**src/rtl/moving_average_sequencer.sv**
```systemverilog
// Flow-control wrapper and issue scheduler for a handshake-less moving-average core.
// Optional statistics counters (drop_cnt, stall_cnt) are enabled with `define MA_SEQ_STATS_EN.
module moving_average_sequencer #(
    parameter int DATA_W    = 8,
    parameter int WINDOW    = 4,
    parameter int CORE_LAT  = 1,
    parameter int IN_DEPTH  = 4,
    parameter int OUT_DEPTH = 2
) (
    input  logic              system1000,
    input  logic              system1000_rstn,
    input  logic              clear,
    input  logic              in_valid,
    output logic              in_ready,
    input  logic [DATA_W-1:0] in_data,
    output logic              core_en,
    output logic [DATA_W-1:0] core_x,
    input  logic [DATA_W-1:0] core_y,
    output logic              out_valid,
    input  logic              out_ready,
    output logic [DATA_W-1:0] out_data
`ifdef MA_SEQ_STATS_EN
    ,
    output logic [15:0]       drop_cnt,
    output logic [15:0]       stall_cnt
`endif
);

    localparam int IN_AW  = $clog2(IN_DEPTH);
    localparam int IN_CW  = IN_AW + 1;
    localparam int OUT_AW = (OUT_DEPTH > 1) ? $clog2(OUT_DEPTH) : 1;
    localparam int OUT_CW = $clog2(OUT_DEPTH + 1);
    localparam int CRED_W = OUT_CW + 1;
    localparam int WARM_W = (WINDOW > 1) ? $clog2(WINDOW) : 1;
    localparam logic [WARM_W-1:0] WARM_MAX = WARM_W'(WINDOW - 1);

    typedef enum logic {WARM, RUN} state_t;
    localparam state_t INIT_STATE = (WINDOW > 1) ? WARM : RUN;

    state_t state, state_next;

    logic [DATA_W-1:0]   in_mem [IN_DEPTH];
    logic [IN_AW-1:0]    in_rd, in_wr;
    logic [IN_CW-1:0]    in_cnt;
    logic [DATA_W-1:0]   out_mem [OUT_DEPTH];
    logic [OUT_AW-1:0]   out_rd, out_wr;
    logic [OUT_CW-1:0]   out_cnt;
    logic [OUT_CW-1:0]   inflight;
    logic [WARM_W-1:0]   warm_cnt;
    logic                keep_q;
    logic                draining;
    logic [CORE_LAT-1:0] tag_v, tag_k;

    logic in_empty, credit_ok, issue, keep;
    logic in_push, out_push, out_pop, ret_v, ret_k;

    function automatic logic [OUT_AW-1:0] out_inc(input logic [OUT_AW-1:0] p);
        return (p == OUT_AW'(OUT_DEPTH - 1)) ? '0 : p + OUT_AW'(1);
    endfunction

    // Issue and credit depend only on registered state; clear merely vetoes.
    assign in_empty  = (in_cnt == '0);
    assign in_ready  = (in_cnt != IN_CW'(IN_DEPTH));
    assign credit_ok = (CRED_W'(inflight) + CRED_W'(out_cnt)) < CRED_W'(OUT_DEPTH);
    assign issue     = !clear && !draining && !in_empty && credit_ok;
    assign keep      = (warm_cnt == WARM_MAX);
    assign ret_v     = tag_v[CORE_LAT-1];
    assign ret_k     = tag_k[CORE_LAT-1];
    assign in_push   = in_valid && in_ready && !clear;
    assign out_push  = ret_v && ret_k && !clear;
    assign out_pop   = out_valid && out_ready && !clear;
    assign out_valid = (out_cnt != '0);
    assign out_data  = out_mem[out_rd];

    always_ff @(posedge system1000) begin
        if (!system1000_rstn) begin
            state <= INIT_STATE;
        end else begin
            state <= state_next;
        end
    end

    always_comb begin
        state_next = state;
        if (clear) begin
            state_next = INIT_STATE;
        end else begin
            case (state)
                WARM:    if (issue && (warm_cnt + WARM_W'(1)) == WARM_MAX) state_next = RUN;
                RUN:     state_next = RUN;
                default: state_next = INIT_STATE;
            endcase
        end
    end

    always_ff @(posedge system1000) begin
        if (!system1000_rstn) begin
            in_rd    <= '0;
            in_wr    <= '0;
            in_cnt   <= '0;
            out_rd   <= '0;
            out_wr   <= '0;
            out_cnt  <= '0;
            inflight <= '0;
            warm_cnt <= '0;
            draining <= 1'b0;
            keep_q   <= 1'b0;
            core_en  <= 1'b0;
            core_x   <= '0;
            tag_v    <= '0;
            tag_k    <= '0;
            for (int unsigned i = 0; i < IN_DEPTH; i++) in_mem[i] <= '0;
            for (int unsigned i = 0; i < OUT_DEPTH; i++) out_mem[i] <= '0;
        end else begin
            core_en <= issue;
            keep_q  <= issue && keep;
            if (issue) core_x <= in_mem[in_rd];

            // Tags keep flowing through clear so in-flight credits still return, but lose keep.
            tag_v    <= (tag_v << 1) | CORE_LAT'(core_en);
            tag_k    <= clear ? '0 : ((tag_k << 1) | CORE_LAT'(keep_q));
            inflight <= inflight + OUT_CW'(issue) - OUT_CW'(ret_v);

            if (clear) begin
                draining <= 1'b1;
            end else if (inflight == '0) begin
                draining <= 1'b0;
            end

            if (clear) begin
                in_rd    <= '0;
                in_wr    <= '0;
                in_cnt   <= '0;
                out_rd   <= '0;
                out_wr   <= '0;
                out_cnt  <= '0;
                warm_cnt <= '0;
            end else begin
                if (in_push) begin
                    in_mem[in_wr] <= in_data;
                    in_wr         <= in_wr + IN_AW'(1);
                end
                if (issue) in_rd <= in_rd + IN_AW'(1);
                in_cnt <= in_cnt + IN_CW'(in_push) - IN_CW'(issue);

                if (out_push) begin
                    out_mem[out_wr] <= core_y;
                    out_wr          <= out_inc(out_wr);
                end
                if (out_pop) out_rd <= out_inc(out_rd);
                out_cnt <= out_cnt + OUT_CW'(out_push) - OUT_CW'(out_pop);

                if (issue && state == WARM) warm_cnt <= warm_cnt + WARM_W'(1);
            end
        end
    end

`ifdef MA_SEQ_STATS_EN
    always_ff @(posedge system1000) begin
        if (!system1000_rstn) begin
            drop_cnt  <= '0;
            stall_cnt <= '0;
        end else begin
            if (ret_v && (!ret_k || clear) && drop_cnt != '1) drop_cnt <= drop_cnt + 16'd1;
            if (!in_empty && !credit_ok && stall_cnt != '1) stall_cnt <= stall_cnt + 16'd1;
        end
    end
`endif

endmodule

```
**config.mk**
```make
export PLATFORM = asap7
export DESIGN_NAME = moving_average_sequencer
export DESIGN_NICKNAME = d
export VERILOG_FILES = /design/src/rtl/moving_average_sequencer.sv
export SDC_FILE = /design/constraint.sdc
export NUM_CORES = 1
export LEC_CHECK = 0
export BUFFER_PORTS_ARGS = -buffer_cell BUFx2_ASAP7_75t_R
export CAP_MARGIN = 20
export CORE_AREA = 1 1 12.7 12.9
export CORNER = TC
export CTS_CLUSTER_SIZE = 40
export DETAILED_ROUTE_END_ITERATION = 8
export DIE_AREA = 0 0 13.7 13.9
export GPL_ROUTABILITY_DRIVEN = 1
export PLACE_DENSITY = 0.62
export SLEW_MARGIN = 20
export SYNTH_ARGS = -nofsm -noshare
export SYNTH_HDL_FRONTEND = slang
export SYNTH_SLANG_ARGS = --single-unit
```
**constraint.sdc**
```tcl
# times in ps, capacitances in fF
create_clock -name system1000 -period 945 [get_ports system1000]
set_input_delay 189 -clock system1000 [delete_from_list [all_inputs] [get_ports system1000]]
set_output_delay 189 -clock system1000 [all_outputs]
set_load 1 [all_outputs]
```
==> reports/metrics.cfg, run 1 <==
[run_status]
status=finished clean

[clock_network]
root_buffer=BUFx4
clk_pin_slew_worst_paths_ps=27
clock_sinks=78
clkLatencyLatePin_ps=65
cts_buffers=9
cts_resized=0
cts_setup_buffers=0
cts_tree=done
cts_max_path_buffers=2
holdBufCountCts=0
htree_levels=3

[drt]
postRouteWirelength_um=975
drc=0
antenna_left=0
dr.pass1.iters=4
drt_iter0_drc=97
vias_per_cell=6.75
wire_per_inst_um=1.85
num_vias=3566

[power]
ir_worst_vdd_uv=974
pwr-share-clk_pct=39.9
p_int_w=0.000145
power_frac_comb_pct=7.3
powerDensity_nw_per_um2=3280
p_switching_w=0.0000465
pwr-share-seq_pct=52.8
switching_share_pct=24.3
power_w=0.000191
power.leakage_nw=56.2

[worst_setup_path]
cpPeakStageDelay_ps=106
cp_top_family=flip-flops
start_kind=flip-flop
r2r-start=in_cnt[0]
cpMaxStageDelayCell=DFFHQNx1
reg2reg_slack_ps=558
critPathCaptureType=output port
arrival_ps=248
crit_type=reg2out
r2r_cells=8
crit_buf_inv=1
cp_cell_sequence=NAND2x1, OA21x2, BUFx2
worstPathMaxFanout=16
cp.required_ps=756
r2r_end=in_cnt[2]

[die]
io_pins=40
die_w_um=13.7
core_area_um2=135
initial_core_util_pct=39.1
dieArea_um2=190
die_h_um=13.9
rows=43

[cells_and_area]
instances_no_fill=528
finalInstanceArea_um2=58.4
multi_input_area_um2=24.9
area_growth_pct=10.2
seqCellArea_um2=22.7
diodes=0
final_common_cell=DFFHQNx1
fill_cells=705
final_cell_mix=DFFHQNx1 (78), INVx1 (71), OA211x2 (50)
fin_nets=459
drive_gt1_share_pct=33.5

[placed_design]
numPortBuffers=39
gp_congestion=0.522
hpwlAfterDp_um=657
placed_cells=512
dpl_cell_area_um2=56.2

[global_route]
grt_pass1_vias=3341
globalRouteTotalUtil_pct=6.44
grt_max_degree=56
grt_pass1_wl_um=1590
grt_overflow=0

[yosys]
ys_warn_count=1
synth_seq_cells=78
ys_types=31
yosys-top-cells-area=DFFHQNx1 (43%), OA211x2 (11%), AO21x1 (6.1%), NAND2x1 (5.9%), INVx1 (5.9%)
synth_area_leader_cell=DFFHQNx1
synth_top_area_share_pct=42.9
synthesis.nets=433
seq_area_frac_synth_pct=42.9
synth.avg_cell_area_um2=0.129
syn_inst=411
synthesis.area_um2=53.0

[hold_path]
hold_class=reg2reg
min_from=keep_q
hold_end=ret_k
min_path_cells=1

[timing]
fin_crit_sh_pct=46.2
final.setup.tns_ps=0
finalClockSkew_ps=4.60
rsz0062_at_grt=no
finalCriticalPeriod_ps=437
timing.hold.ws_ps=49.3
setup_viol=0
hold_violations=0
fmax_mhz=2290
max_slew_margin_pct=44.3
slew_violations=0
tightest_slew_ps=178

[flow_run]
max_cap_violations=0

[state kept, by name, indices dropped and copies added, names as in the netlist, named ones only]
signal / cells
core_en: 1
core_x: 8
draining: 1
in_cnt: 3
in_mem: 32
in_rd: 2
in_wr: 2
inflight: 2
keep_q: 1
out_cnt: 2
out_mem: 16
out_rd: 1
out_wr: 1
ret_k: 1
ret_v: 1
state: 1
warm_cnt: 2
[worst reg2reg max path, stage delays in order, from the launching register on]
cell	delay, ps
DFFHQNx1	80
AND3x1	29
OR5x1	97
NAND2x1	37
AOI21x1	17
FAx1	28
XNOR2x2	42
XNOR2x2	28
AND2x2	19
[routing by layer]
layer,GRT usage (%),vias up,wire length (um)
M7,0,-,0
M6,0,0,0
M5,2.56,0,36
M4,2.07,35,74
M3,11.7,177,427
M2,15.3,1908,436
M1,-,1446,-
[cells in the mapped netlist, drive strengths merged]
| master | instances |
|---|---|
| AND4 | 10 |
| AO32 | 1 |
| OR3 | 13 |
| AO22 | 16 |
| NAND3 | 1 |
| OR5 | 1 |
| NAND2 | 36 |
| INV | 71 |
| AOI21 | 3 |
| BUF | 25 |
| AO21 | 37 |
| AOI211 | 1 |
| OA21 | 10 |
| AOI221 | 1 |
| OAI21 | 3 |
| XNOR2 | 8 |
| AND5 | 1 |
| NOR2 | 4 |
| FA | 1 |
| AO211 | 1 |
| OR2 | 4 |
| OR4 | 3 |
| AND3 | 15 |
| XOR2 | 2 |
| DFFHQN | 78 |
| AND2 | 15 |
| OA211 | 50 |
[kinds of logic after synthesis]
kind of cell / share of synthesized area (%)
simple gates: 18.0
flops: 42.9
fa+ha+maj: 0.385
buf+inv: 9.99
compound gates: 25.7
xor+xnor: 3.03
[power groups by stage]
| stage | combinational, W | sequential, W | clock (W) |
|---|---|---|---|
| 2_1_floorplan | 0.0000117 | 0.000105 | 0 |
| 3_3_place_gp | 0.0000139 | 0.000105 | 0 |
| 3_5_place_dp | 0.0000141 | 0.000105 | 0 |
| 4_1_cts | 0.0000141 | 0.000101 | 0.0000772 |
| 5_1_grt | 0.0000149 | 0.000101 | 0.0000802 |
| 6_report | 0.0000140 | 0.000101 | 0.0000764 |
[cell type report]
cell class / count / share of cell area (%)
repair buffers: 40 / 5.02
multi-input cells: 237 / 42.7
inverters: 71 / 5.32
flip-flops and latches: 78 / 39.0
clock inverters: 4 / 0.674
clock buffers: 12 / 3.02
well taps: 86 / 4.29
[worst max-delay path by stage]
stage	to	depth (start not counted)	from	slack [ps]
floorplan	in_cnt[2]	10	clear	467
CTS	out_data[0]	3	flip-flop	506
detailed placement	in_cnt[2]	8	clear	446
global placement	in_cnt[2]	8	clear	453
global route	out_data[2]	3	flip-flop	494
finish	out_data[2]	3	flip-flop	508
[metrics by stage]
step	util [%]	worst slack, ps
after floorplan	-	467
after global routing	43.1	494
after CTS	43.1	506
after detailed placement	41.5	446
after global placement	41.5	453
final	43.1	508
No activity file was read; power rests on OpenSTA's default activity.
==> inputs of run 2 (changes only) <==
Settings changed: PLACE_DENSITY 0.62 to 0.65.
Clock period 945 ps to 370 ps, I/O delays scaled along.
==> run 2 against run 1 <==
Effect of this change:
- worst hold slack got worse by 20 ps
- core utilization increased by 0.55 points
- setup slack got worse by 460 ps
- routed wire length increased by 2.5%
- clock skew decreased by 1.2 ps
- clock power increased to 2.7 times the previous value
- critical endpoint unchanged
- largest power group unchanged
==> reports/metrics.cfg, run 2 (synthesis results as in run 1) <==
[die]
die_w_um=13.7  ; unchanged
initial_core_util_pct=39.1  ; unchanged
dieArea_um2=190  ; unchanged
core_area_um2=135  ; unchanged
rows=43  ; unchanged
die_h_um=13.9  ; unchanged
io_pins=40  ; unchanged

[power]
ir_worst_vdd_uv=2350  ; was 974 uV
powerDensity_nw_per_um2=8430  ; was 3280 nW/um2
power.leakage_nw=57.4  ; was 56.2 nW

[worst_setup_path]
crit_type=reg2out  ; unchanged
cpPeakStageDelay_ps=106  ; about the same
cp.required_ps=296  ; was 756 ps
cp_cell_sequence=NAND2x1, OA21x2, BUFx2  ; unchanged
critPathCaptureType=output port  ; unchanged
r2r_cells=8  ; unchanged
arrival_ps=247  ; was 248 ps
r2r_end=in_cnt[2]  ; unchanged
reg2reg_slack_ps=51  ; was 558 ps
r2r-start=in_cnt[0]  ; unchanged
cpMaxStageDelayCell=DFFHQNx1  ; unchanged
start_kind=flip-flop  ; unchanged
worstPathMaxFanout=16  ; unchanged

[clock_network]
htree_levels=3  ; unchanged
clkLatencyLatePin_ps=64  ; was 65 ps
cts_setup_buffers=0  ; unchanged
holdBufCountCts=0  ; unchanged
clock_sinks=78  ; unchanged
cts_max_path_buffers=2  ; unchanged
root_buffer=BUFx4  ; unchanged
cts_buffers=9  ; unchanged
cts_resized=0  ; unchanged
cts_tree=done  ; unchanged
clk_pin_slew_worst_paths_ps=24  ; was 27 ps

[drt]
drt_iter0_drc=119  ; was 97
num_vias=3671  ; was 3566
drc=0  ; unchanged
wire_per_inst_um=1.87  ; was 1.85 um
dr.pass1.iters=3  ; was 4
vias_per_cell=6.86  ; was 6.75
antenna_left=0  ; unchanged
postRouteWirelength_um=999  ; was 975 um

[timing]
tightest_slew_ps=142  ; was 178 ps
timing.hold.ws_ps=29.5  ; was 49.3 ps
slew_violations=0  ; unchanged
final.setup.tns_ps=0  ; unchanged
finalClockSkew_ps=3.36  ; was 4.60 ps
rsz0062_at_grt=no  ; unchanged
fmax_mhz=3120
finalCriticalPeriod_ps=321
timing.final.ws_setup_ps=49.3  ; was 508 ps
hold_violations=0  ; unchanged
max_slew_margin_pct=55.7  ; was 44.3%
fin_crit_sh_pct=86.7
setup_viol=0  ; unchanged

[flow_run]
max_cap_violations=0  ; unchanged

[run_status]
status=finished clean  ; unchanged

[hold_path]
hold_end=out_mem[0][2]  ; was ret_k
min_path_cells=2  ; was 1
hold_class=in2reg  ; was reg2reg
min_from=core_y[2]  ; was keep_q

[placed_design]
numPortBuffers=39  ; unchanged
gp_congestion=0.546  ; was 0.522
hpwlAfterDp_um=669  ; was 657 um
dp_slack_ps=33.3  ; was 446 ps
placed_cells=519  ; was 512

[global_route]
grt_max_degree=35  ; was 56
grt_overflow=0  ; unchanged
globalRouteTotalUtil_pct=6.56  ; was 6.44%
grt_pass1_vias=3396  ; was 3341
grt_pass1_wl_um=1600  ; was 1590 um

[cells_and_area]
final_cell_mix=DFFHQNx1 (78), INVx1 (71), OA211x2 (50)  ; unchanged
area_growth_pct=11.6  ; was 10.2%
regMostFlops=in_mem  ; unchanged
final_common_cell=DFFHQNx1  ; unchanged
diodes=0  ; unchanged
instances_no_fill=535  ; was 528
top_regs=in_mem x32, out_mem x16, core_x x8  ; unchanged
fin_nets=466  ; was 459
drive_gt1_share_pct=34.5  ; was 33.5%
largest_reg_flops=32  ; unchanged
final_util_pct=43.7  ; was 43.1%

## run 2: area by class of cell
type	instances	area (um2)
multi-input cells	237	24.9
repair buffers	47	3.54
inverters	71	3.11
flip-flops and latches	78	22.7
fillers	669	76.3
well taps	86	2.51
clock buffers	16	2.29
## run 2: per-layer routing
metal / GRT usage (%) / wire, um
M2: 14.7 / 422
M3: 12.5 / 463
M4: 2.30 / 83
M5: 2.59 / 30
M6: 0 / 0
M7: 0 / 0
## run 2: worst max-delay path: cells and delay by family (launching register included)
family	cells	cell delay [ps]
compound gates	1	26
flops	1	106
buf+inv	1	19
simple gates	1	28
## run 2: worst max-delay path by stage
| stage | endpoint |
|---|---|
| after floorplan | in_cnt[2] |
| after global placement | in_cnt[2] |
| after detailed placement | in_cnt[2] |
| after CTS | out_data[2] |
| after global routing | out_data[2] |
| final | out_data[2] |
## run 2: power breakdown
| part | total [W] | switching [W] | internal (W) |
|---|---|---|---|
| Clock | 0.000203 | 0.0000855 | 0.000117 |
| Sequential | 0.000258 | 0.00000346 | 0.000254 |
| Combinational | 0.0000380 | 0.0000205 | 0.0000175 |
| Total | 0.000499 | 0.000109 | 0.000389 |
## run 2: stage by stage
step,cell area (um2),power (W)
2_1_floorplan,53.0,0.000298
3_3_place_gp,56.8,0.000306
6_report,59.1,0.000499
3_5_place_dp,56.8,0.000307
4_1_cts,59.1,0.000501
5_1_grt,59.1,0.000510
